Note: the PDK is modified. The flow below ran on ASAP7 with modified .lib files, in which the cells' delays, pin capacitances and power were randomly rescaled. The results are therefore not those of the original ASAP7. The other PDK files (.lef, .gds, wire RC) are unchanged.

--- config.mk ---
export PLATFORM = asap7
export DESIGN_NAME = refresh_scheduler
export DESIGN_NICKNAME = d
export VERILOG_FILES = /design/src/rtl/dram_refresh_pkg.sv /design/src/rtl/refresh_tick_gen.sv /design/src/rtl/refresh_scheduler.sv
export SDC_FILE = /design/constraint.sdc
export NUM_CORES = 1
export LEC_CHECK = 0
export ABC_AREA = 1
export ABC_CLOCK_PERIOD_IN_PS = 540
export BUFFER_PORTS_ARGS = -buffer_cell BUFx2_ASAP7_75t_R
export CORE_MARGIN = 1
export CORE_UTILIZATION = 50
export CORNER = WC
export CTS_CLUSTER_DIAMETER = 20
export CTS_CLUSTER_SIZE = 25
export DETAILED_ROUTE_END_ITERATION = 12
export PLACE_DENSITY = 0.71
export SETUP_SLACK_MARGIN = 2.0
export SLEW_MARGIN = 20
export SYNTH_ARGS = -nofsm -noshare
export SYNTH_HDL_FRONTEND = slang
export SYNTH_SLANG_ARGS = --single-unit
export WC_NLDM_LIB_FILES = /design/modified/asap7sc7p5t_AO_RVT_SS_nldm_211120.lib /design/modified/asap7sc7p5t_INVBUF_RVT_SS_nldm_220122.lib /design/modified/asap7sc7p5t_OA_RVT_SS_nldm_211120.lib /design/modified/asap7sc7p5t_SIMPLE_RVT_SS_nldm_211120.lib /design/modified/asap7sc7p5t_SEQ_RVT_SS_nldm_220123.lib
--- constraint.sdc ---
# times in ps, capacitances in fF
create_clock -name CLK -period 540 [get_ports CLK]
set_clock_uncertainty 10 [all_clocks]
set_input_delay 0 -clock CLK [delete_from_list [all_inputs] [get_ports CLK]]
set_output_delay 0 -clock CLK [all_outputs]
set_load 2 [all_outputs]
--- src/rtl/dram_refresh_pkg.sv ---
// Shared encodings and defaults for the DRAM refresh path.
package dram_refresh_pkg;

  localparam logic [1:0] REF_IDLE  = 2'd0;
  localparam logic [1:0] REF_REQ_S = 2'd1;
  localparam logic [1:0] REF_BUSY  = 2'd2;

  // 64 ms / 4096 rows at 25 MHz
  localparam int REF_INTERVAL_25MHZ = 390;

endpackage

--- src/rtl/refresh_tick_gen.sv ---
// Interval timer: emits a one-cycle TICK every INTERVAL enabled cycles.
// Combinational TICK; timer freezes while ENABLE is low.
module refresh_tick_gen
  import dram_refresh_pkg::*;
#(
  parameter int INTERVAL    = REF_INTERVAL_25MHZ,
  parameter int TIMER_WIDTH = 9
) (
  input  logic CLK,
  input  logic RESET,
  input  logic ENABLE,
  output logic TICK
);

  logic [TIMER_WIDTH-1:0] timer_q;
  logic [TIMER_WIDTH-1:0] timer_d;

  assign TICK = ENABLE & (timer_q == TIMER_WIDTH'(INTERVAL - 1));

  always_comb begin
    timer_d = timer_q;
    if (TICK) begin
      timer_d = '0;
    end else if (ENABLE) begin
      timer_d = timer_q + TIMER_WIDTH'(1);
    end
  end

  always_ff @(posedge CLK) begin
    if (RESET) begin
      timer_q <= '0;
    end else begin
      timer_q <= timer_d;
    end
  end

endmodule

--- src/rtl/refresh_scheduler.sv ---
// Refresh scheduler: tracks refresh debt and hands it to the controller via REQ/ACK/DONE.
// REQ rises one edge after debt appears; ACK decrements debt on the accepting edge.
module refresh_scheduler
  import dram_refresh_pkg::*;
#(
  parameter int INTERVAL     = REF_INTERVAL_25MHZ,
  parameter int TIMER_WIDTH  = 9,
  parameter int PEND_WIDTH   = 4,
  parameter int URGENT_LEVEL = 8
) (
  input  logic                  CLK,
  input  logic                  RESET,
  input  logic                  ENABLE,
  input  logic                  REF_ACK,
  input  logic                  REF_DONE,
  output logic                  REF_REQ,
  output logic                  REF_URGENT,
  output logic [PEND_WIDTH-1:0] PENDING,
  output logic                  OVERFLOW
);

  localparam logic [PEND_WIDTH-1:0] MAXP = '1;

  logic                  tick;
  logic                  dec;
  logic [1:0]            state_q, state_d;
  logic [PEND_WIDTH-1:0] pend_q, pend_d;
  logic                  ovf_q, ovf_d;

  refresh_tick_gen #(
    .INTERVAL    (INTERVAL),
    .TIMER_WIDTH (TIMER_WIDTH)
  ) u_tick_gen (
    .CLK    (CLK),
    .RESET  (RESET),
    .ENABLE (ENABLE),
    .TICK   (tick)
  );

  assign dec = (state_q == REF_REQ_S) & REF_ACK;

  // A tick that lands at saturation is lost and flagged; REQ is only entered
  // with nonzero debt, so the decrement can never underflow.
  always_comb begin
    pend_d = pend_q;
    ovf_d  = ovf_q;
    if (tick && !dec) begin
      if (pend_q == MAXP) begin
        ovf_d = 1'b1;
      end else begin
        pend_d = pend_q + PEND_WIDTH'(1);
      end
    end else if (dec && !tick) begin
      pend_d = pend_q - PEND_WIDTH'(1);
    end
  end

  always_comb begin
    state_d = state_q;
    case (state_q)
      REF_IDLE:  if (pend_q != '0) state_d = REF_REQ_S;
      REF_REQ_S: if (REF_ACK)      state_d = REF_BUSY;
      REF_BUSY:  if (REF_DONE)     state_d = REF_IDLE;
      default:                     state_d = REF_IDLE;
    endcase
  end

  always_ff @(posedge CLK) begin
    if (RESET) begin
      state_q <= REF_IDLE;
      pend_q  <= '0;
      ovf_q   <= 1'b0;
    end else begin
      state_q <= state_d;
      pend_q  <= pend_d;
      ovf_q   <= ovf_d;
    end
  end

  assign REF_REQ    = (state_q == REF_REQ_S);
  assign REF_URGENT = (pend_q >= PEND_WIDTH'(URGENT_LEVEL));
  assign PENDING    = pend_q;
  assign OVERFLOW   = ovf_q;

endmodule

--- asap7_excerpts/config.mk ---
# Some lines of asap7/config.mk
# A value set with ?= is a default, which the design's own settings replace.
export DONT_USE_CELLS          = *x1p*_ASAP7* *xp*_ASAP7*
export DONT_USE_CELLS          += SDF* ICG*
export PLACE_DENSITY ?= 0.60
export MIN_ROUTING_LAYER       ?= M2
export MIN_CLK_ROUTING_LAYER   ?= M4
export MAX_ROUTING_LAYER       ?= M7
--- asap7_excerpts/tech.lef ---
# Some lines of asap7/lef/asap7_tech_1x_201209.lef
LAYER M2
  TYPE ROUTING ;
  DIRECTION HORIZONTAL ;
  WIDTH 0.018 ;
  PITCH 0.045 0.036 ;
END M2
LAYER M3
  TYPE ROUTING ;
  DIRECTION VERTICAL ;
  PITCH 0.036 ;
  WIDTH 0.018 ;
END M3
LAYER M4
  TYPE ROUTING ;
  DIRECTION HORIZONTAL ;
  PITCH 0.048 ;
  WIDTH 0.024 ;
END M4
LAYER M5
  TYPE ROUTING ;
  DIRECTION VERTICAL ;
  PITCH 0.048 ;
  WIDTH 0.024 ;
END M5
LAYER M6
  TYPE ROUTING ;
  DIRECTION HORIZONTAL ;
  PITCH 0.064 ;
  WIDTH 0.032 ;
END M6
LAYER M7
  TYPE ROUTING ;
  DIRECTION VERTICAL ;
  PITCH 0.064 ;
  WIDTH 0.032 ;
  TYPE ROUTING ;
  DIRECTION VERTICAL ;
END M7
# Some lines of asap7/lef/asap7sc7p5t_28_R_1x_220121a.lef
SITE asap7sc7p5t
  CLASS CORE ;
  SIZE 0.054 BY 0.270 ;
END asap7sc7p5t
--- asap7_excerpts/setRC.tcl ---
# Some lines of asap7/setRC.tcl
# Resistance in kohm and capacitance in fF, per um of wire. Final timing uses extracted values instead.
set_layer_rc -layer M2 -resistance 4.62311E-02 -capacitance 1.84542E-01
set_layer_rc -layer M3 -resistance 3.63251E-02 -capacitance 1.53955E-01
set_layer_rc -layer M4 -resistance 2.03083E-02 -capacitance 1.89434E-01
set_layer_rc -layer M5 -resistance 1.93005E-02 -capacitance 1.71593E-01
set_layer_rc -layer M6 -resistance 1.18619E-02 -capacitance 1.76146E-01
set_layer_rc -layer M7 -resistance 1.25311E-02 -capacitance 1.47030E-01
set_wire_rc -signal -resistance 3.23151E-02 -capacitance 1.73323E-01
set_wire_rc -clock -resistance 5.13971E-02 -capacitance 1.44549E-01
--- asap7_excerpts/modified/cells.lib ---
/* modified .lib (not the original values) */
/* An excerpt, not the whole library; the values are the modified ones that the flow read. It holds,
   for a selection of cell families, the type with the most total area after synthesis of run 1. It
   also covers part of the worst setup path after synthesis of run 1. Some of that path's arcs have
   their delay table, with only the index points near the path's slews and loads. Of an arc's
   conditions, only those that set its delay on the path are kept. Further tables are examples, with
   their first few index points only. All files have the units and conditions of the first. Other
   cells, attributes and tables are omitted. */
/* /design/modified/asap7sc7p5t_AO_RVT_SS_nldm_211120.lib (modified) */
library (asap7sc7p5t_AO_RVT_SS_nldm_211120) {
  delay_model : table_lookup;
  capacitive_load_unit (1,ff);
  leakage_power_unit : "1pW";
  time_unit : "1ps";
  voltage_unit : "1V";
  nom_voltage : 0.63;
  lu_table_template (delay_template_7x7_x1) {
    variable_1 : input_net_transition;
    variable_2 : total_output_net_capacitance;
  }
  cell (AO31x2_ASAP7_75t_R) {
    area : 0.23328;
    pin (Y) {
      direction : output;
      function : "(A1 * A2 * A3) + (B)";
      max_capacitance : 92.16;
      timing () {
        related_pin : "A3";
        timing_sense : positive_unate;
        timing_type : combinational;
        cell_fall (delay_template_7x7_x1) {
          index_1 ("10, 20, 40");
          index_2 ("1.44, 2.88");
          values ( \
            "31.2387, 35.9049", \
            "33.8315, 38.491", \
            "38.6622, 43.3388" \
          );
        }
      }
    }
    pin (A1) {
      direction : input;
      capacitance : 0.799383;
    }
    pin (A2) {
      direction : input;
      capacitance : 0.742725;
    }
    pin (A3) {
      direction : input;
      capacitance : 0.735448;
    }
    pin (B) {
      direction : input;
      capacitance : 0.670192;
    }
  }
  cell (AOI21x1_ASAP7_75t_R) {
    area : 0.11664;
    leakage_power () {
      value : 1664.07;
    }
    pin (Y) {
      direction : output;
      function : "(!A1 * !B) + (!A2 * !B)";
      max_capacitance : 23.04;
    }
    pin (A1) {
      direction : input;
      capacitance : 0.802971;
    }
    pin (A2) {
      direction : input;
      capacitance : 0.690575;
    }
    pin (B) {
      direction : input;
      capacitance : 0.831753;
    }
  }
}
/* /design/modified/asap7sc7p5t_INVBUF_RVT_SS_nldm_220122.lib (modified) */
library (asap7sc7p5t_INVBUF_RVT_SS_nldm_211120) {
  lu_table_template (delay_template_7x7_x1) {
    variable_1 : input_net_transition;
    variable_2 : total_output_net_capacitance;
  }
  cell (BUFx2_ASAP7_75t_R) {
    area : 0.0729;
    leakage_power () {
      value : 1791.61;
    }
    pin (Y) {
      direction : output;
      function : "A";
      max_capacitance : 92.16;
      timing () {
        related_pin : "A";
        timing_sense : positive_unate;
        timing_type : combinational;
        cell_rise (delay_template_7x7_x1) {
          index_1 ("5, 10, 20");
          index_2 ("1.44, 2.88, 5.76");
          values ( \
            "28.5563, 34.7546, 46.0575", \
            "30.7759, 37.002, 48.1886", \
            "34.9795, 41.1494, 52.4627" \
          );
        }
      }
    }
    pin (A) {
      direction : input;
      capacitance : 0.43559;
    }
  }
  cell (INVx1_ASAP7_75t_R) {
    area : 0.04374;
    leakage_power () {
      value : 947.592;
    }
    pin (Y) {
      direction : output;
      function : "!A";
      max_capacitance : 46.08;
    }
    pin (A) {
      direction : input;
      capacitance : 0.538252;
    }
  }
  cell (INVx2_ASAP7_75t_R) {
    area : 0.05832;
    pin (Y) {
      direction : output;
      function : "!A";
      max_capacitance : 92.16;
      timing () {
        related_pin : "A";
        timing_sense : negative_unate;
        timing_type : combinational;
        cell_rise (delay_template_7x7_x1) {
          index_1 ("10, 20, 40, 80, 160");
          index_2 ("1.44, 2.88, 5.76");
          values ( \
            "15.9774, 22.9229, 36.4781", \
            "21.0678, 28.3075, 41.8563", \
            "27.8915, 38.0226, 52.8002", \
            "36.8465, 50.8822, 71.6907", \
            "48.231, 67.3337, 96.2937" \
          );
        }
      }
    }
    pin (A) {
      direction : input;
      capacitance : 1.0317;
    }
  }
}
/* /design/modified/asap7sc7p5t_OA_RVT_SS_nldm_211120.lib (modified) */
library (asap7sc7p5t_OA_RVT_SS_nldm_211120) {
  lu_table_template (delay_template_7x7_x1) {
    variable_1 : input_net_transition;
    variable_2 : total_output_net_capacitance;
  }
  cell (OAI21x1_ASAP7_75t_R) {
    area : 0.11664;
    leakage_power () {
      value : 1718.29;
    }
    pin (Y) {
      direction : output;
      function : "(!A1 * !A2) + (!B)";
      max_capacitance : 46.08;
      timing () {
        related_pin : "A1";
        timing_sense : negative_unate;
        timing_type : combinational;
        cell_rise (delay_template_7x7_x1) {
          index_1 ("5, 10");
          index_2 ("0.72, 1.44");
          values ( \
            "19.3435, 25.329", \
            "21.1493, 27.1064" \
          );
        }
      }
    }
    pin (A1) {
      direction : input;
      capacitance : 1.01796;
    }
    pin (A2) {
      direction : input;
      capacitance : 0.865623;
    }
    pin (B) {
      direction : input;
      capacitance : 1.15588;
    }
  }
}
/* /design/modified/asap7sc7p5t_SIMPLE_RVT_SS_nldm_211120.lib (modified) */
library (asap7sc7p5t_SIMPLE_RVT_SS_nldm_211120) {
  lu_table_template (delay_template_7x7_x1) {
    variable_1 : input_net_transition;
    variable_2 : total_output_net_capacitance;
  }
  power_lut_template (power_template_7x7_x1) {
    variable_1 : input_transition_time;
    variable_2 : total_output_net_capacitance;
  }
  cell (AND2x4_ASAP7_75t_R) {
    area : 0.1458;
    pin (Y) {
      direction : output;
      function : "(A * B)";
      max_capacitance : 184.32;
      timing () {
        related_pin : "B";
        timing_sense : positive_unate;
        timing_type : combinational;
        cell_fall (delay_template_7x7_x1) {
          index_1 ("40, 80");
          index_2 ("2.88, 5.76");
          values ( \
            "52.5287, 58.5127", \
            "66.9418, 73.4643" \
          );
        }
      }
    }
    pin (A) {
      direction : input;
      capacitance : 0.733666;
    }
    pin (B) {
      direction : input;
      capacitance : 0.704452;
    }
  }
  cell (AND3x1_ASAP7_75t_R) {
    area : 0.08748;
    leakage_power () {
      value : 1326.86;
    }
    pin (Y) {
      direction : output;
      function : "(A * B * C)";
      max_capacitance : 46.08;
    }
    pin (A) {
      direction : input;
      capacitance : 0.422474;
    }
    pin (B) {
      direction : input;
      capacitance : 0.393572;
    }
    pin (C) {
      direction : input;
      capacitance : 0.392964;
    }
  }
  cell (FAx1_ASAP7_75t_R) {
    area : 0.20412;
    leakage_power () {
      value : 2787.85;
    }
    pin (CON) {
      direction : output;
      function : "(!A * !B) + (!A * !CI) + (!B * !CI)";
      max_capacitance : 46.08;
      timing () {
        related_pin : "CI";
        timing_sense : negative_unate;
        timing_type : combinational;
        when : "(!A * B)";
        cell_rise (delay_template_7x7_x1) {
          index_1 ("40, 80, 160");
          index_2 ("0.72, 1.44, 2.88");
          values ( \
            "56.4753, 70.3599, 98.2516", \
            "72.5187, 89.0106, 116.605", \
            "93.0734, 114.792, 151.306" \
          );
        }
      }
    }
    pin (SN) {
      direction : output;
      function : "(A * B * !CI) + (A * !B * CI) + (!A * B * CI) + (!A * !B * !CI)";
      max_capacitance : 46.08;
    }
    pin (A) {
      direction : input;
      capacitance : 1.39558;
    }
    pin (B) {
      direction : input;
      capacitance : 1.52701;
    }
    pin (CI) {
      direction : input;
      capacitance : 1.15876;
    }
  }
  cell (NAND2x2_ASAP7_75t_R) {
    area : 0.1458;
    leakage_power () {
      value : 2774.11;
    }
    pin (Y) {
      direction : output;
      function : "(!A) + (!B)";
      max_capacitance : 92.16;
      internal_power () {
        related_pin : "B";
        rise_power (power_template_7x7_x1) {
          index_1 ("5, 10, 20");
          index_2 ("1.44, 2.88, 5.76");
          values ( \
            "0.38962, 0.401472, 0.409902", \
            "0.377764, 0.392041, 0.398522", \
            "0.361027, 0.369147, 0.385249" \
          );
        }
      }
    }
    pin (A) {
      direction : input;
      capacitance : 1.70166;
    }
    pin (B) {
      direction : input;
      capacitance : 1.8154;
    }
  }
  cell (NAND3x2_ASAP7_75t_R) {
    area : 0.2916;
    pin (Y) {
      direction : output;
      function : "(!A) + (!B) + (!C)";
      max_capacitance : 92.16;
      timing () {
        related_pin : "B";
        timing_sense : negative_unate;
        timing_type : combinational;
        cell_fall (delay_template_7x7_x1) {
          index_1 ("10, 20, 40, 80");
          index_2 ("1.44, 2.88");
          values ( \
            "18.2726, 22.4734", \
            "21.7257, 26.1498", \
            "26.4988, 31.8745", \
            "32.8354, 39.7423" \
          );
        }
      }
    }
    pin (A) {
      direction : input;
      capacitance : 2.34388;
    }
    pin (B) {
      direction : input;
      capacitance : 2.28881;
    }
    pin (C) {
      direction : input;
      capacitance : 2.09596;
    }
  }
  cell (NOR2x2_ASAP7_75t_R) {
    area : 0.1458;
    pin (Y) {
      direction : output;
      function : "(!A * !B)";
      max_capacitance : 92.16;
      timing () {
        related_pin : "B";
        timing_sense : negative_unate;
        timing_type : combinational;
        cell_fall (delay_template_7x7_x1) {
          index_1 ("10, 20, 40");
          index_2 ("1.44, 2.88, 5.76, 11.52");
          values ( \
            "14.6543, 19.2035, 27.9889, 45.0773", \
            "19.0453, 23.6976, 32.3984, 49.7054", \
            "25.3321, 31.7084, 41.601, 58.7856" \
          );
        }
      }
    }
    pin (A) {
      direction : input;
      capacitance : 1.30329;
    }
    pin (B) {
      direction : input;
      capacitance : 1.3876;
    }
  }
  cell (NOR3x2_ASAP7_75t_R) {
    area : 0.2916;
    leakage_power () {
      value : 6431.16;
    }
    pin (Y) {
      direction : output;
      function : "(!A * !B * !C)";
      max_capacitance : 92.16;
      internal_power () {
        related_pin : "C";
        rise_power (power_template_7x7_x1) {
          index_1 ("5, 10, 20");
          index_2 ("1.44, 2.88");
          values ( \
            "1.71219, 1.71449", \
            "1.70999, 1.71341", \
            "1.70222, 1.70733" \
          );
        }
      }
    }
    pin (A) {
      direction : input;
      capacitance : 1.80248;
    }
    pin (B) {
      direction : input;
      capacitance : 1.75449;
    }
    pin (C) {
      direction : input;
      capacitance : 1.61295;
    }
  }
  cell (OR3x1_ASAP7_75t_R) {
    area : 0.08748;
    leakage_power () {
      value : 1165.69;
    }
    pin (Y) {
      direction : output;
      function : "(A) + (B) + (C)";
      max_capacitance : 46.08;
      timing () {
        related_pin : "A";
        timing_sense : positive_unate;
        timing_type : combinational;
        cell_rise (delay_template_7x7_x1) {
          index_1 ("5, 10, 20");
          index_2 ("0.72, 1.44");
          values ( \
            "29.4537, 36.9154", \
            "32.1239, 39.6223", \
            "37.4489, 44.9075" \
          );
        }
      }
    }
    pin (A) {
      direction : input;
      capacitance : 0.565654;
    }
    pin (B) {
      direction : input;
      capacitance : 0.52623;
    }
    pin (C) {
      direction : input;
      capacitance : 0.526767;
    }
  }
  cell (XNOR2x2_ASAP7_75t_R) {
    area : 0.16038;
    leakage_power () {
      value : 3214.36;
    }
    pin (Y) {
      direction : output;
      function : "(A * B) + (!A * !B)";
      max_capacitance : 92.16;
      timing () {
        related_pin : "A";
        timing_sense : negative_unate;
        timing_type : combinational;
        when : "!B";
        cell_fall (delay_template_7x7_x1) {
          index_1 ("80, 160");
          index_2 ("1.44, 2.88");
          values ( \
            "64.5512, 69.6407", \
            "76.3137, 81.3564" \
          );
        }
      }
    }
    pin (A) {
      direction : input;
      capacitance : 0.866103;
    }
    pin (B) {
      direction : input;
      capacitance : 0.824439;
    }
  }
}
/* /design/modified/asap7sc7p5t_SEQ_RVT_SS_nldm_220123.lib (modified) */
library (asap7sc7p5t_SEQ_RVT_SS_nldm_220123) {
  lu_table_template (delay_template_7x7) {
    variable_1 : input_net_transition;
    variable_2 : total_output_net_capacitance;
  }
  power_lut_template (passive_power_template_7x1) {
    variable_1 : input_transition_time;
  }
  cell (DFFHQNx1_ASAP7_75t_R) {
    area : 0.2916;
    leakage_power () {
      value : 5792.76;
    }
    pin (QN) {
      direction : output;
      function : "IQN";
      max_capacitance : 46.08;
      timing () {
        related_pin : "CLK";
        timing_sense : non_unate;
        timing_type : rising_edge;
        cell_fall (delay_template_7x7) {
          index_1 ("5, 10");
          index_2 ("0.72, 1.44, 2.88");
          values ( \
            "62.7384, 70.2989, 82.1998", \
            "64.3881, 71.9447, 83.8575" \
          );
        }
      }
    }
    pin (CLK) {
      direction : input;
      capacitance : 0.361777;
      internal_power () {
        when : "(!D * !QN)";
        fall_power (passive_power_template_7x1) {
          index_1 ("5, 10");
          values ( \
            "0.550588, 0.548023" \
          );
        }
      }
    }
    pin (D) {
      direction : input;
      capacitance : 0.425028;
    }
    ff (IQN,IQNN) {
      clocked_on : "CLK";
      next_state : "!D";
    }
  }
}
(results with the modified .lib)
### The excerpt's cells in the synthesized netlist of run 1

Cells by type:

| cell type | count | area (um^2) |
|---|---|---|
| DFFHQNx1 | 16 | 4.666 |
| NOR3x2 | 4 | 1.166 |
| NAND2x2 | 6 | 0.875 |
| AOI21x1 | 6 | 0.700 |
| INVx1 | 13 | 0.569 |
| AND3x1 | 6 | 0.525 |
| AO31x2 | 2 | 0.467 |
| AND2x4 | 3 | 0.437 |
| NOR2x2 | 3 | 0.437 |
| BUFx2 | 5 | 0.364 |
| INVx2 | 6 | 0.350 |
| OAI21x1 | 3 | 0.350 |
| NAND3x2 | 1 | 0.292 |
| FAx1 | 1 | 0.204 |
| XNOR2x2 | 1 | 0.160 |
| OR3x1 | 1 | 0.087 |
| types not in the excerpt (12) | 29 | 3.091 |
| all cells | 106 | 14.740 |

### Worst setup path after synthesis of run 1, arc by arc

Ideal clock, no wire load.

| start of the path | value |
|---|---|
| path kind | register -> register |
| clock arrival at the launching flip-flop | 0.0 ps |

Arc by arc:

| cell type | timing arc | edge in and out | slew at the input (ps) | fanout | load capacitance (fF) | cell delay (ps) | output arrival (ps) |
|---|---|---|---|---|---|---|---|
| DFFHQNx1 | CLK -> QN | rise -> fall | 0.0 | 3 | 2.22 | 75.1 | 75.1 |
| INVx2 | A -> Y | fall -> rise | 43.8 | 2 | 1.81 | 31.4 | 106.5 |
| NOR2x2 | B -> Y | rise -> fall | 36.6 | 3 | 3.02 | 30.8 | 137.3 |
| AND2x4 | B -> Y | fall -> fall | 40.9 | 5 | 3.68 | 54.5 | 191.8 |
| INVx2 | A -> Y | fall -> rise | 22.9 | 2 | 3.03 | 30.4 | 222.3 |
| NAND3x2 | B -> Y | rise -> fall | 38.9 | 3 | 2.77 | 31.1 | 253.4 |
| FAx1 | CI -> CON | fall -> rise | 42.4 | 1 | 0.87 | 60.3 | 313.7 |
| XNOR2x2 | A -> Y | rise -> fall | 103.2 | 2 | 1.53 | 68.3 | 382.0 |
| AO31x2 | A3 -> Y | fall -> fall | 18.9 | 1 | 1.39 | 33.4 | 415.4 |
| NOR2x2 | B -> Y | fall -> rise | 15.0 | 1 | 0.43 | 14.4 | 429.8 |

| at the end point | value |
|---|---|
| arrival time | 429.8 ps |
| required time | 503.1 ps |
| setup slack | 73.3 ps |

(results with the modified .lib)
==> key figures, run 1 <==
Critical path
  • Critical path data arrival time: just over 500 ps
  • Reg-to-reg slack, setup: roughly 68 ps
  • Buf/Inv on CP: 2
  • Crit Reg-Reg Startpoint: state_q[1]
  • Critical Path Source Type: flop
  • Nature of the critical path endpoint: flop
  • Crit path max fanout: 5
  • Path type of the worst setup path: reg2reg
  • Slowest CP cell: DFFHQNx1
  • Worst Path Required: approximately 600 ps
  • Kind of cell adding the most delay to the critical path: simple AND/OR/NAND/NOR gates
  • RR Endpoint: PENDING[2]
  • Crit-path cells: INVx2, NOR2x2, AND2x4, INVx2, NAND3x2, FAx1, XNOR2x2, AO31x2, NOR2x2
  • Slowest stage delay, CP: around 91 ps
  • Reg2Reg Depth: 9

Floorplanning
  • # IOs: 12
  • Initial Utilization: between 50% and 60%
  • Die W: between 7 and 8 µm
  • Die height: ~7.4 µm
  • Core ar.: 27.7 µm²
  • FP Rows: 19
  • Die ar.: approximately 55 µm²

Clock tree
  • Clock latency on the worst-skew pair: between 70 and 80 ps
  • CTS tree: built
  • Clk sinks: 16
  • Post-CTS Setup Inserts: 0
  • CTS Buffer Depth: 2
  • Clock root cell: BUFx2
  • CTS buffer count: 3
  • CTS HTree Levels: 1
  • Clock edge transition at the registers on the reported setup and hold paths: about 43 ps

Power and ir drop
  • Pwr dens: about 4300 mW/mm²
  • Leakage: between 200 and 300 nW
  • Maximum vdd drop: roughly 0.0026 V
  • Total power: ~73 µW

Synthesis
  • Synth top area share: a little under a third
  • Library cells used by synthesis: 28
  • Flop and latch count out of synthesis: 16
  • Synth area leaders: DFFHQNx1 32%, NOR3x2 7.9%, NAND2x2 5.9%, AOI21x1 4.7%, INVx1 3.9%
  • Avg Cell Area, Syn: between 0.1 and 0.15 µm²
  • Yosys warning count: 1
  • Syn Std Cell Area: approximately 15 µm²
  • Sequential area share after synthesis: between 30% and 40%
  • Synth Net Count: around 110
  • Leading area contributor after synthesis: DFFHQNx1
  • Gate Count Post-Synth: between 100 and 150

Placement
  • RD Place Congestion: ~0.47
  • Dpl hpwl: 150 µm
  • Number of port buffers: 11

STA
  • Relative max-transition margin: between 60% and 70%
  • TNS Setup: 0 ps
  • Number of max-slew violations in the final report: 0
  • Unrepaired setup endpoints after global routing: no
  • Final setup fails: 0
  • Final hold violations: 0
  • F_max: between 2 and 2.5 GHz
  • Worst Tran Pin Value: 101 ps
  • Period utilisation layout: 87.4%
  • Post-layout minimum cycle time: approximately 470 ps

Hold path
  • Hold/Removal Path Class: in2reg
  • Hold Crit Start: REF_ACK
  • WHS Endpoint: state_q[0]
  • Worst Hold Depth: 4

Routing
  • DR WL/cell: between 1 and 1.5 µm
  • M3 wire len: ~83 µm
  • Pre-antenna DRT Iters: 2
  • Initial DRC count: 13
  • Remaining DRCs: 0
  • DR vias/cell: about 5.3
  • Drt total wl: 189 µm
  • M2 WL: ~87 µm
  • Via count: around 840
  • Antenna Nets Post-Route: 0
  • Wire length on M4: approximately 11 µm

Cells and area
  • Filler cells: 135
  • Share of layout cells above drive strength 1: 43.3%
  • Post-layout net count: 128
  • Multi-input gate area in the final layout: roughly 8.7 µm²
  • # diodes: 0
  • Final Util: roughly 60%
  • P&R area growth vs syn: 14.4%
  • Reg area: ~4.7 µm²

GRT
  • Congestion Overflow GR: 0
  • First-pass GRT wire length: roughly 340 µm
  • Gr usage total: under 10%
  • Vias in the first global route: 839
  • Largest net degree at the start of global routing: 9

Outcome
  • Status: completed

Flow run
  • MaxCap Viol Count: 0
[cell type report]
type                       instances  area share, %
multi-input combinational         65           51.7
sequential                        16           27.7
timing repair buffer              16           6.91
tap                               38           6.57
inverter                          20           5.88
clock buffer                       3           1.30
[report_power, final]
group | internal [mW] | leakage, nW | switching [mW]
Clock | 0.00717 | 2.69 | 0.00701
Sequential | 0.0367 | 74.8 | 0.00164
Combinational | 0.0125 | 200 | 0.00780
Total | 0.0564 | 277 | 0.0164
[how the worst max path moves through the flow]
| stage | depth (start not counted) | slack (ps) | start | to |
|---|---|---|---|---|
| 2_1_floorplan | 9 | 73 | state_q[1] | PENDING[2] |
| 3_3_place_gp | 9 | 77 | state_q[1] | PENDING[2] |
| 3_5_place_dp | 9 | 65 | state_q[1] | PENDING[2] |
| 4_1_cts | 9 | 65 | state_q[1] | PENDING[2] |
| 5_1_grt | 7 | 52 | u_tick_gen.timer_q[3] | PENDING[0] |
| 6_report | 9 | 68 | state_q[1] | PENDING[2] |
[cell families after synthesis]
logic type,after synthesis,synth area share (%)
AO/OA/AOI/OAI,20,16.8
adder cells (fa/ha/maj),1,1.38
AND/OR/NAND/NOR,42,38.8
XOR/XNOR,2,2.18
buffers and inverters,25,9.20
flip-flops,16,31.7
[routing by layer]
metal  global-route usage, %  part of all wire, %  vias up
M4                      1.30                  5.8        7
M5                      2.22                  3.2        0
M7                         0                    0        -
M6                         0                    0        0
M3                      8.57                   44       26
M1                         -                    -      357
M2                      11.0                   46      448
[flip-flops by register name, summed over array words and instances (netlist names)]
register,cells
u_tick_gen.timer_q,9
OVERFLOW,1
state_q,2
PENDING,4
[layout by cell type (no fill, tap or decap)]
cell type  count
AND2x2         2
AND2x4         3
AND3x1         6
AND4x2         1
AO21x1         5
AO221x1        1
AO31x2         2
AOI211x1       1
AOI21x1        6
BUFx2         19
DFFHQNx1      16
FAx1           1
INVx1         13
INVx2          6
INVx3          1
NAND2x1        5
NAND2x2        6
NAND3x1        1
NAND3x2        1
NOR2x1         6
NOR2x2         3
NOR3x1         3
NOR3x2         4
OA21x2         2
OAI21x1        3
OR3x1          1
XNOR2x2        1
XOR2x2         1
[worst min-delay path: stages]
cell,delay [ps]
BUFx2,29
INVx1,16
AO221x1,44
AOI211x1,24
[metrics by stage]
step | instance area [µm²] | hold WS [ps] | cells | worst slack, ps
5_1_grt | 16.9 | 6.84 | 158 | 52.4
4_1_cts | 16.8 | 1.92 | 157 | 65.3
6_report | 16.9 | 8.06 | 158 | 68.3
3_3_place_gp | 16.3 | 33.1 | 150 | 76.6
3_5_place_dp | 16.3 | 34.0 | 150 | 65.5
2_1_floorplan | 14.7 | -16.3 | 106 | 73.3
[repair_timing]
action	4_1_cts	5_1_grt
gates resized for setup	0	0
hold buffers	4	1
endpoints found under the hold margin	5	1
[cells in the mapped netlist]
| library cell | number |
|---|---|
| AND2x2 | 2 |
| AND2x4 | 3 |
| AND3x1 | 6 |
| AND4x2 | 1 |
| AO21x1 | 5 |
| AO221x1 | 1 |
| AO31x2 | 2 |
| AOI211x1 | 1 |
| AOI21x1 | 6 |
| BUFx2 | 5 |
| DFFHQNx1 | 16 |
| FAx1 | 1 |
| INVx1 | 13 |
| INVx2 | 6 |
| INVx3 | 1 |
| NAND2x1 | 5 |
| NAND2x2 | 6 |
| NAND3x1 | 1 |
| NAND3x2 | 1 |
| NOR2x1 | 6 |
| NOR2x2 | 3 |
| NOR3x1 | 3 |
| NOR3x2 | 4 |
| OA21x2 | 2 |
| OAI21x1 | 3 |
| OR3x1 | 1 |
| XNOR2x2 | 1 |
| XOR2x2 | 1 |
Note: power is estimated with default switching activity, not from simulation.
==> run 2: changes to the inputs <==
CORE_UTILIZATION = 58   (was 50)
PLACE_DENSITY = 0.8   (was 0.71)
SETUP_SLACK_MARGIN = unset   (was 2.0)
SYNTH_HIERARCHICAL = 1   (was unset)
SYNTH_MINIMUM_KEEP_SIZE = 0   (was unset)
(results with the modified .lib)
==> run 2 against run 1 <==
- via count increased by 25%
- routed wire length up 33%
- register-to-register slack worse by 56 ps
- clock power rose by 3%
- maximum frequency down 11%
- cell count is 15% higher
- total power up 37%
- largest cell class unchanged
==> key figures, run 2 <==
Outcome
  • Status: completed (unchanged)

Synthesis
  • Synth area leaders: DFFHQNx1 29%, NOR2x2 8.1%, NOR2x1 7.0%, AOI21x1 6.5%, AOI211x1 5.4% (was DFFHQNx1 32%, NOR3x2 7.9%, NAND2x2 5.9%, AOI21x1 4.7%, INVx1 3.9%)
  • Top FF cell, synth: DFFHQNx1 (unchanged)
  • Leading area contributor after synthesis: DFFHQNx1 (unchanged)
  • Synth top area share: 28.7% (was 31.7%)
  • Top-count cell post-synth: DFFHQNx1 (unchanged)
  • Synth top cells by count: 16 x DFFHQNx1, 13 x NOR2x1, 11 x INVx1 (was 16 x DFFHQNx1, 13 x INVx1)
  • Async S/R FF share, synth: 0% (unchanged)
  • Sequential area share after synthesis: 28.7% (was 31.7%)
  • Avg Cell Area, Syn: 0.139 µm² (about the same)
  • Yosys warning count: 33 (was 1)
  • Flop and latch count out of synthesis: 16 (unchanged)
  • Library cells used by synthesis: 23 (was 28)
  • Gate Count Post-Synth: 117 (was 106)
  • Synth Net Count: 123 (was 112)
  • Syn Std Cell Area: 16.3 µm² (was 14.7 µm²)

Power and ir drop
  • Int Pwr: 72.9 µW (was 56.4 µW)
  • Seq pwr share: 43.5% (was 52.6%)
  • Leakage: 324 nW (was 277 nW)
  • Sw Pwr: 27.1 µW (was 16.4 µW)
  • Pwr dens: 5130 mW/mm² (was 4330 mW/mm²)
  • Combinational share of power: 42.0% (was 28.0%)
  • Sw frac: 27.0% (was 22.5%)
  • Maximum vdd drop: 0.00335 V (was 0.00263 V)
  • Clk pwr share: 14.5% (was 19.4%)

STA
  • Final hold violations: 0 (unchanged)
  • Post-layout minimum cycle time: 528 ps (was 472 ps)
  • Hold_ws: 7.40 ps (was 8.06 ps)
  • Relative max-transition margin: 67.1% (was 68.3%)
  • Final setup margin: 12.1 ps (was 68.3 ps)
  • Final setup fails: 0 (unchanged)
  • TNS Setup: 0 ps (unchanged)
  • Worst Tran Pin Value: 105 ps (was 101 ps)
  • Number of max-slew violations in the final report: 0 (unchanged)
  • Period utilisation layout: 97.8% (was 87.4%)
  • Unrepaired setup endpoints after global routing: yes (was no)
  • F_max: 1.89 GHz (was 2.12 GHz)

Critical path
  • Crit-path cells: INVx2, NOR2x1, AND4x1, AND2x2, INVx3, AO31x2, FAx1, INVx1, NAND3x1, AOI21x1, NOR3x2 (was INVx2, NOR2x2, AND2x4, INVx2, NAND3x2, FAx1, XNOR2x2, AO31x2, NOR2x2)
  • Reg2Reg Depth: 11 (was 9)
  • Nature of the critical path endpoint: flop (unchanged)
  • Worst Path Required: 584 ps (was 588 ps)
  • Crit Reg-Reg Startpoint: u_tick_gen/timer_q[1] (was state_q[1])
  • RR Endpoint: PENDING[2] (unchanged)
  • Critical path data arrival time: 572 ps (was 519 ps)
  • Slowest stage delay, CP: 84 ps (was 91 ps)
  • Slowest CP cell: DFFHQNx1 (unchanged)
  • Path type of the worst setup path: reg2reg (unchanged)
  • Reg-to-reg slack, setup: 12 ps (was 68 ps)
  • Critical Path Source Type: flop (unchanged)
  • Crit path max fanout: 2 (was 5)

Floorplanning
  • Die ar.: 53.2 µm² (was 55.2 µm²)
  • Core ar.: 26.9 µm² (was 27.7 µm²)
  • # IOs: 12 (unchanged)
  • Die height: 7.30 µm (was 7.43 µm)
  • FP Rows: 19 (unchanged)
  • Die W: 7.30 µm (was 7.43 µm)
  • Initial Utilization: 60.6% (was 53.2%)

Cells and area
  • # diodes: 0 (unchanged)
  • Most frequent cells in the layout: 17 x BUFx2, 16 x DFFHQNx1, 13 x NOR2x1, 12 x BUFx3 (was 19 x BUFx2, 16 x DFFHQNx1, 13 x INVx1)
  • Share of layout cells above drive strength 1: 47.9% (was 43.3%)
  • Most common cell after layout, fill and taps aside: BUFx2 (unchanged)
  • Largest reg by FF count: u_tick_gen/timer_q (was u_tick_gen.timer_q)
  • Filler cells: 140 (was 135)
  • Reg area: 4.67 µm² (unchanged)
  • Post-layout net count: 152 (was 128)
  • Non-filler cells, final: 182 (was 158)
  • Multi-input gate area in the final layout: 10.3 µm² (was 8.72 µm²)
  • P&R area growth vs syn: 20.2% (was 14.4%)
  • Largest register FFs: 9 (unchanged)

Hold path
  • Hold/Removal Path Class: in2reg (unchanged)
  • Hold Crit Start: REF_DONE (was REF_ACK)
  • Worst Hold Depth: 4 (unchanged)
  • WHS Endpoint: state_q[1] (was state_q[0])

Clock tree
  • CTS buffer count: 3 (unchanged)
  • Clock edge transition at the registers on the reported setup and hold paths: 45 ps (was 43 ps)
  • Clk sinks: 16 (unchanged)
  • CTS Buffer Depth: 2 (unchanged)
  • CTS HTree Levels: 1 (unchanged)
  • CTS tree: built (unchanged)
  • Clock latency on the worst-skew pair: 73 ps (was 71 ps)
  • Clock root cell: BUFx2 (unchanged)

Routing
  • Remaining DRCs: 0 (unchanged)
  • Initial DRC count: 4 (was 13)
  • Antenna Nets Post-Route: 0 (unchanged)
  • Via count: 1048 (was 838)
  • DR vias/cell: 5.76 (was 5.30)
  • Drt total wl: 252 µm (was 189 µm)
  • Pre-antenna DRT Iters: 2 (unchanged)
  • DR WL/cell: 1.38 µm (was 1.20 µm)

GRT
  • Gr usage total: 6.61% (was 4.70%)
  • First-pass GRT wire length: 437 µm (was 340 µm)
  • Congestion Overflow GR: 0 (unchanged)
  • Vias in the first global route: 1050 (was 839)
  • Largest net degree at the start of global routing: 10 (was 9)

Placement
  • Dpl hpwl: 202 µm (was 150 µm)
  • Number of port buffers: 11 (unchanged)
  • RD Place Congestion: 0.484 (was 0.467)
  • Dpl ws: 4.88 ps (was 65.5 ps)
  • Dpl cells: 172 (was 150)

Flow run
  • MaxCap Viol Count: 0 (unchanged)
## run 2: cell types whose count changed after synthesis, moves of 3 or more
cell      previous run  this run
OAI21x1              3         0
AO21x1               5         0
NAND2x2              6         2
AOI21x1              6         9
AOI211x1             1         5
XOR2x2               1         5
AND4x1               0         3
NOR2x2               3         9
INVx3                1         4
BUFx2                5         2
NOR2x1               6        13
## run 2: critical path: cells and delay by family (launching register included)
| kind | cells | cell delay (ps) |
|---|---|---|
| AND/OR/NAND/NOR | 5 | 202 |
| AO/OA/AOI/OAI | 2 | 65 |
| buffers and inverters | 3 | 90 |
| adder cells (fa/ha/maj) | 1 | 57 |
| flip-flops | 1 | 84 |
## run 2: stage by stage
step / util (%) / power [mW] / area (µm²)
after floorplan: - / 0.0781 / 16.3
after detailed placement: 69.8 / 0.0858 / 18.8
after global routing: 72.8 / 0.103 / 19.6
final: 72.8 / 0.100 / 19.6
after global placement: 69.8 / 0.0854 / 18.8
after CTS: 71.5 / 0.0996 / 19.2
## run 2: per-layer routing
metal | global-route usage, % | vias up | routed length [µm]
M4 | 1.87 | 12 | 13
M1 | - | 424 | -
M2 | 15.0 | 573 | 104
M6 | 0 | 0 | 0
M7 | 0 | - | 0
M3 | 12.6 | 39 | 122
M5 | 2.91 | 0 | 11
## run 2: timing repair
| item | CTS | global route |
|---|---|---|
| setup buffers | 0 | 4 |
| hold endpoints to repair | 6 | 0 |
| hold buffers | 3 | 0 |
| endpoints found under the setup margin | 0 | 1 |
| resized for setup | 0 | 0 |
## run 2: final cells by class
cell class | count | share of cell area [%]
clock buffer | 3 | 1.12
sequential | 16 | 23.9
timing repair buffer | 26 | 10.6
tap | 38 | 5.67
multi-input combinational | 78 | 52.6
inverter | 21 | 6.19
## run 2: worst max-delay path by stage
stage,slack (ps),to,from
finish,12,PENDING[2],u_tick_gen/timer_q[1]
floorplan,-24,PENDING[2],u_tick_gen/timer_q[1]
global route,-9,PENDING[2],u_tick_gen/timer_q[1]
global placement,22,PENDING[2],u_tick_gen/timer_q[1]
detailed placement,5,PENDING[2],u_tick_gen/timer_q[1]
CTS,0.4,PENDING[2],u_tick_gen/timer_q[1]
## run 2: kinds of logic after synthesis
kind of cell	synth area share, %
AO/OA/AOI/OAI	16.6
adder cells (fa/ha/maj)	1.25
XOR/XNOR	4.93
flip-flops	28.7
buffers and inverters	8.15
AND/OR/NAND/NOR	40.4
## run 2: power groups by stage
| stage | logic (mW) | registers, mW | clock network [mW] |
|---|---|---|---|
| after global placement | 0.0403 | 0.0451 | 0 |
| after global routing | 0.0439 | 0.0439 | 0.0156 |
| final | 0.0421 | 0.0436 | 0.0146 |
| after CTS | 0.0411 | 0.0437 | 0.0148 |
| after detailed placement | 0.0406 | 0.0452 | 0 |
| after floorplan | 0.0332 | 0.0449 | 0 |
==> run 3: changes to the inputs <==
==> constraint.sdc (replaced) <==
# times in ps, capacitances in fF
create_clock -name CLK -period 540 [get_ports CLK]
set_clock_uncertainty 10 [all_clocks]
set_input_delay 135 -clock CLK [delete_from_list [all_inputs] [get_ports CLK]]
set_output_delay 135 -clock CLK [all_outputs]
set_load 2 [all_outputs]
(results with the modified .lib)
==> run 3 against run 2 <==
- non-clock buffer count decreased by 7
- global-route usage decreased by 0.45 points
- highest routed layer unchanged
- critical path depth unchanged
- first-iteration DRC count increased to 4.0 times the previous value
- utilization decreased by 1.5 points
- critical path type unchanged
- clock-buffer cell count increased by 1
- die area unchanged
- sequential power about the same
==> key figures, run 3 (synthesized netlist as in run 2, its figures left out) <==
Cells and area
  • Largest reg by FF count: u_tick_gen/timer_q (unchanged)
  • # diodes: 0 (unchanged)
  • Largest register FFs: 9 (unchanged)
  • Most common cell after layout, fill and taps aside: DFFHQNx1 (was BUFx2)
  • Filler cells: 155 (was 140)
  • Post-layout net count: 145 (was 152)
  • Most frequent cells in the layout: 16 x DFFHQNx1, 14 x BUFx2, 13 x NOR2x1 (was 17 x BUFx2, 16 x DFFHQNx1, 13 x NOR2x1, 12 x BUFx3)
  • P&R area growth vs syn: 17.7% (was 20.2%)
  • Share of layout cells above drive strength 1: 45.7% (was 47.9%)

Hold path
  • Hold/Removal Path Class: reg2reg (was in2reg)

STA
  • Post-layout minimum cycle time: 524 ps (was 528 ps)
  • Period utilisation layout: 97.0% (was 97.8%)
  • Worst Tran Pin Value: 101 ps (was 105 ps)
  • Number of max-slew violations in the final report: 0 (unchanged)
  • F_max: 1.91 GHz (was 1.89 GHz)
  • Relative max-transition margin: 68.6% (was 67.1%)
  • Unrepaired setup endpoints after global routing: yes (unchanged)
  • Final hold violations: 0 (unchanged)
  • Final setup margin: 16.0 ps (was 12.1 ps)
  • Final setup fails: 0 (unchanged)
  • TNS Setup: 0 ps (unchanged)

Clock tree
  • Clk sinks: 16 (unchanged)
  • CTS buffer count: 3 (unchanged)
  • Post-CTS Hold Buffers: 0 (was 3)
  • Post-CTS Setup Inserts: 0 (unchanged)
  • Clock latency on the worst-skew pair: 74 ps (was 73 ps)
  • Clock root cell: BUFx2 (unchanged)
  • PostCTS Resize Cnt: 0 (unchanged)
  • CTS HTree Levels: 1 (unchanged)
  • Clock edge transition at the registers on the reported setup and hold paths: 49 ps (was 45 ps)
  • CTS tree: built (unchanged)
  • CTS Buffer Depth: 2 (unchanged)

Routing
  • Wire length on M4: 17 µm (was 13 µm)
  • Remaining DRCs: 0 (unchanged)
  • DR WL/cell: 1.31 µm (was 1.38 µm)
  • Via count: 975 (was 1048)
  • Drt total wl: 230 µm (was 252 µm)
  • M2 WL: 94 µm (was 104 µm)
  • Pre-antenna DRT Iters: 2 (unchanged)
  • Initial DRC count: 16 (was 4)
  • DR vias/cell: 5.54 (was 5.76)
  • Antenna Nets Post-Route: 0 (unchanged)
  • M3 wire len: 107 µm (was 122 µm)

Critical path
  • Nature of the critical path endpoint: flop (unchanged)
  • Critical Path Source Type: flop (unchanged)
  • Path type of the worst setup path: reg2reg (unchanged)
  • Crit path max fanout: 2 (unchanged)
  • Worst Path Required: 584 ps (about the same)
  • Critical path data arrival time: 568 ps (was 572 ps)

Power and ir drop
  • Combinational share of power: 37.9% (was 42.0%)
  • Sw frac: 25.5% (was 27.0%)
  • Sw Pwr: 27.3 µW (was 27.1 µW)
  • Pwr dens: 5590 mW/mm² (was 5130 mW/mm²)
  • Total power: 107 µW (was 100 µW)
  • Leakage: 315 nW (was 324 nW)
  • Clk pwr share: 21.4% (was 14.5%)
  • Maximum vdd drop: 0.00327 V (was 0.00335 V)
  • Seq pwr share: 40.7% (was 43.5%)
  • Int Pwr: 79.4 µW (was 72.9 µW)

Placement
  • Number of port buffers: 11 (unchanged)
  • RD Place Congestion: 0.485 (was 0.484)
  • Dpl ws: -9.93 ps (was 4.88 ps)
  • Dpl hpwl: 194 µm (was 202 µm)

Floorplanning
  • FP Rows: 19 (unchanged)
  • Core ar.: 26.9 µm² (unchanged)
  • Die ar.: 53.2 µm² (unchanged)
  • # IOs: 12 (unchanged)
  • Die W: 7.30 µm (unchanged)
  • Initial Utilization: 60.6% (unchanged)
  • Die height: 7.30 µm (unchanged)

GRT
  • Congestion Overflow GR: 0 (unchanged)
  • Vias in the first global route: 992 (was 1050)
  • First-pass GRT wire length: 406 µm (was 437 µm)
  • Gr usage total: 6.16% (was 6.61%)
  • Largest net degree at the start of global routing: 10 (unchanged)

Flow run
  • MaxCap Viol Count: 0 (unchanged)

Outcome
  • Status: completed (unchanged)
==> run 3: cell count changes in the layout (fill, tap and decap cells not counted), sizes merged <==
cell / change
BUF: -6
==> run 3: path summary, 6_finish.rpt <==
kind	from	slack (ps)	to	cells after the start
min	u_tick_gen/timer_q[5]	83	u_tick_gen/timer_q[5]	1
max	u_tick_gen/timer_q[1]	16	PENDING[2]	11
min reg2reg	u_tick_gen/timer_q[5]	83	u_tick_gen/timer_q[5]	1
max reg2reg	u_tick_gen/timer_q[1]	16	PENDING[2]	11
==> run 3: power groups by stage <==
stage          logic, mW  registers (mW)  clock network, mW
2_1_floorplan     0.0332          0.0449                  0
3_3_place_gp      0.0405          0.0451                  0
3_5_place_dp      0.0408          0.0451                  0
4_1_cts           0.0409          0.0436             0.0228
5_1_grt           0.0423          0.0438             0.0237
6_report          0.0406          0.0435             0.0229
==> run 3: stage by stage <==
step	hold slack [ps]	util [%]	std cells	cell area (µm²)
after floorplan	76.5	-	117	16.3
after global placement	80.9	69.8	172	18.8
after detailed placement	82.3	69.8	172	18.8
after CTS	82.6	71.3	176	19.2
after global routing	86.4	71.3	176	19.2
final	82.6	71.3	176	19.2
==> run 3: critical path, cell delays in order (launching register included) <==
cell and delay, ps:
DFFHQNx1 85, INVx2 26, NOR2x1 29, AND4x1 61, AND2x2 46, INVx3 18, AO31x2 37, FAx1 56
INVx1 48, NAND3x1 38, AOI21x1 25, NOR3x2 25
==> run 3: final cells by class <==
cell class	instances	area, µm²	share of cell area (%)
Clock buffer	4	0.394	2.05
Sequential cell	16	4.67	24.4
Inverter	21	1.21	6.32
Tap cell	38	1.11	5.78
Timing Repair Buffer	19	1.50	7.84
Multi-Input combinational cell	78	10.3	53.7
==> run 3: metal layers <==
metal	global-route usage (%)	vias to the layer above	part of all wire (%)
M7	0	-	0
M6	0	0	0
M5	2.66	0	4.3
M4	2.27	11	7.4
M3	11.3	38	47
M2	14.2	515	41
M1	-	411	-
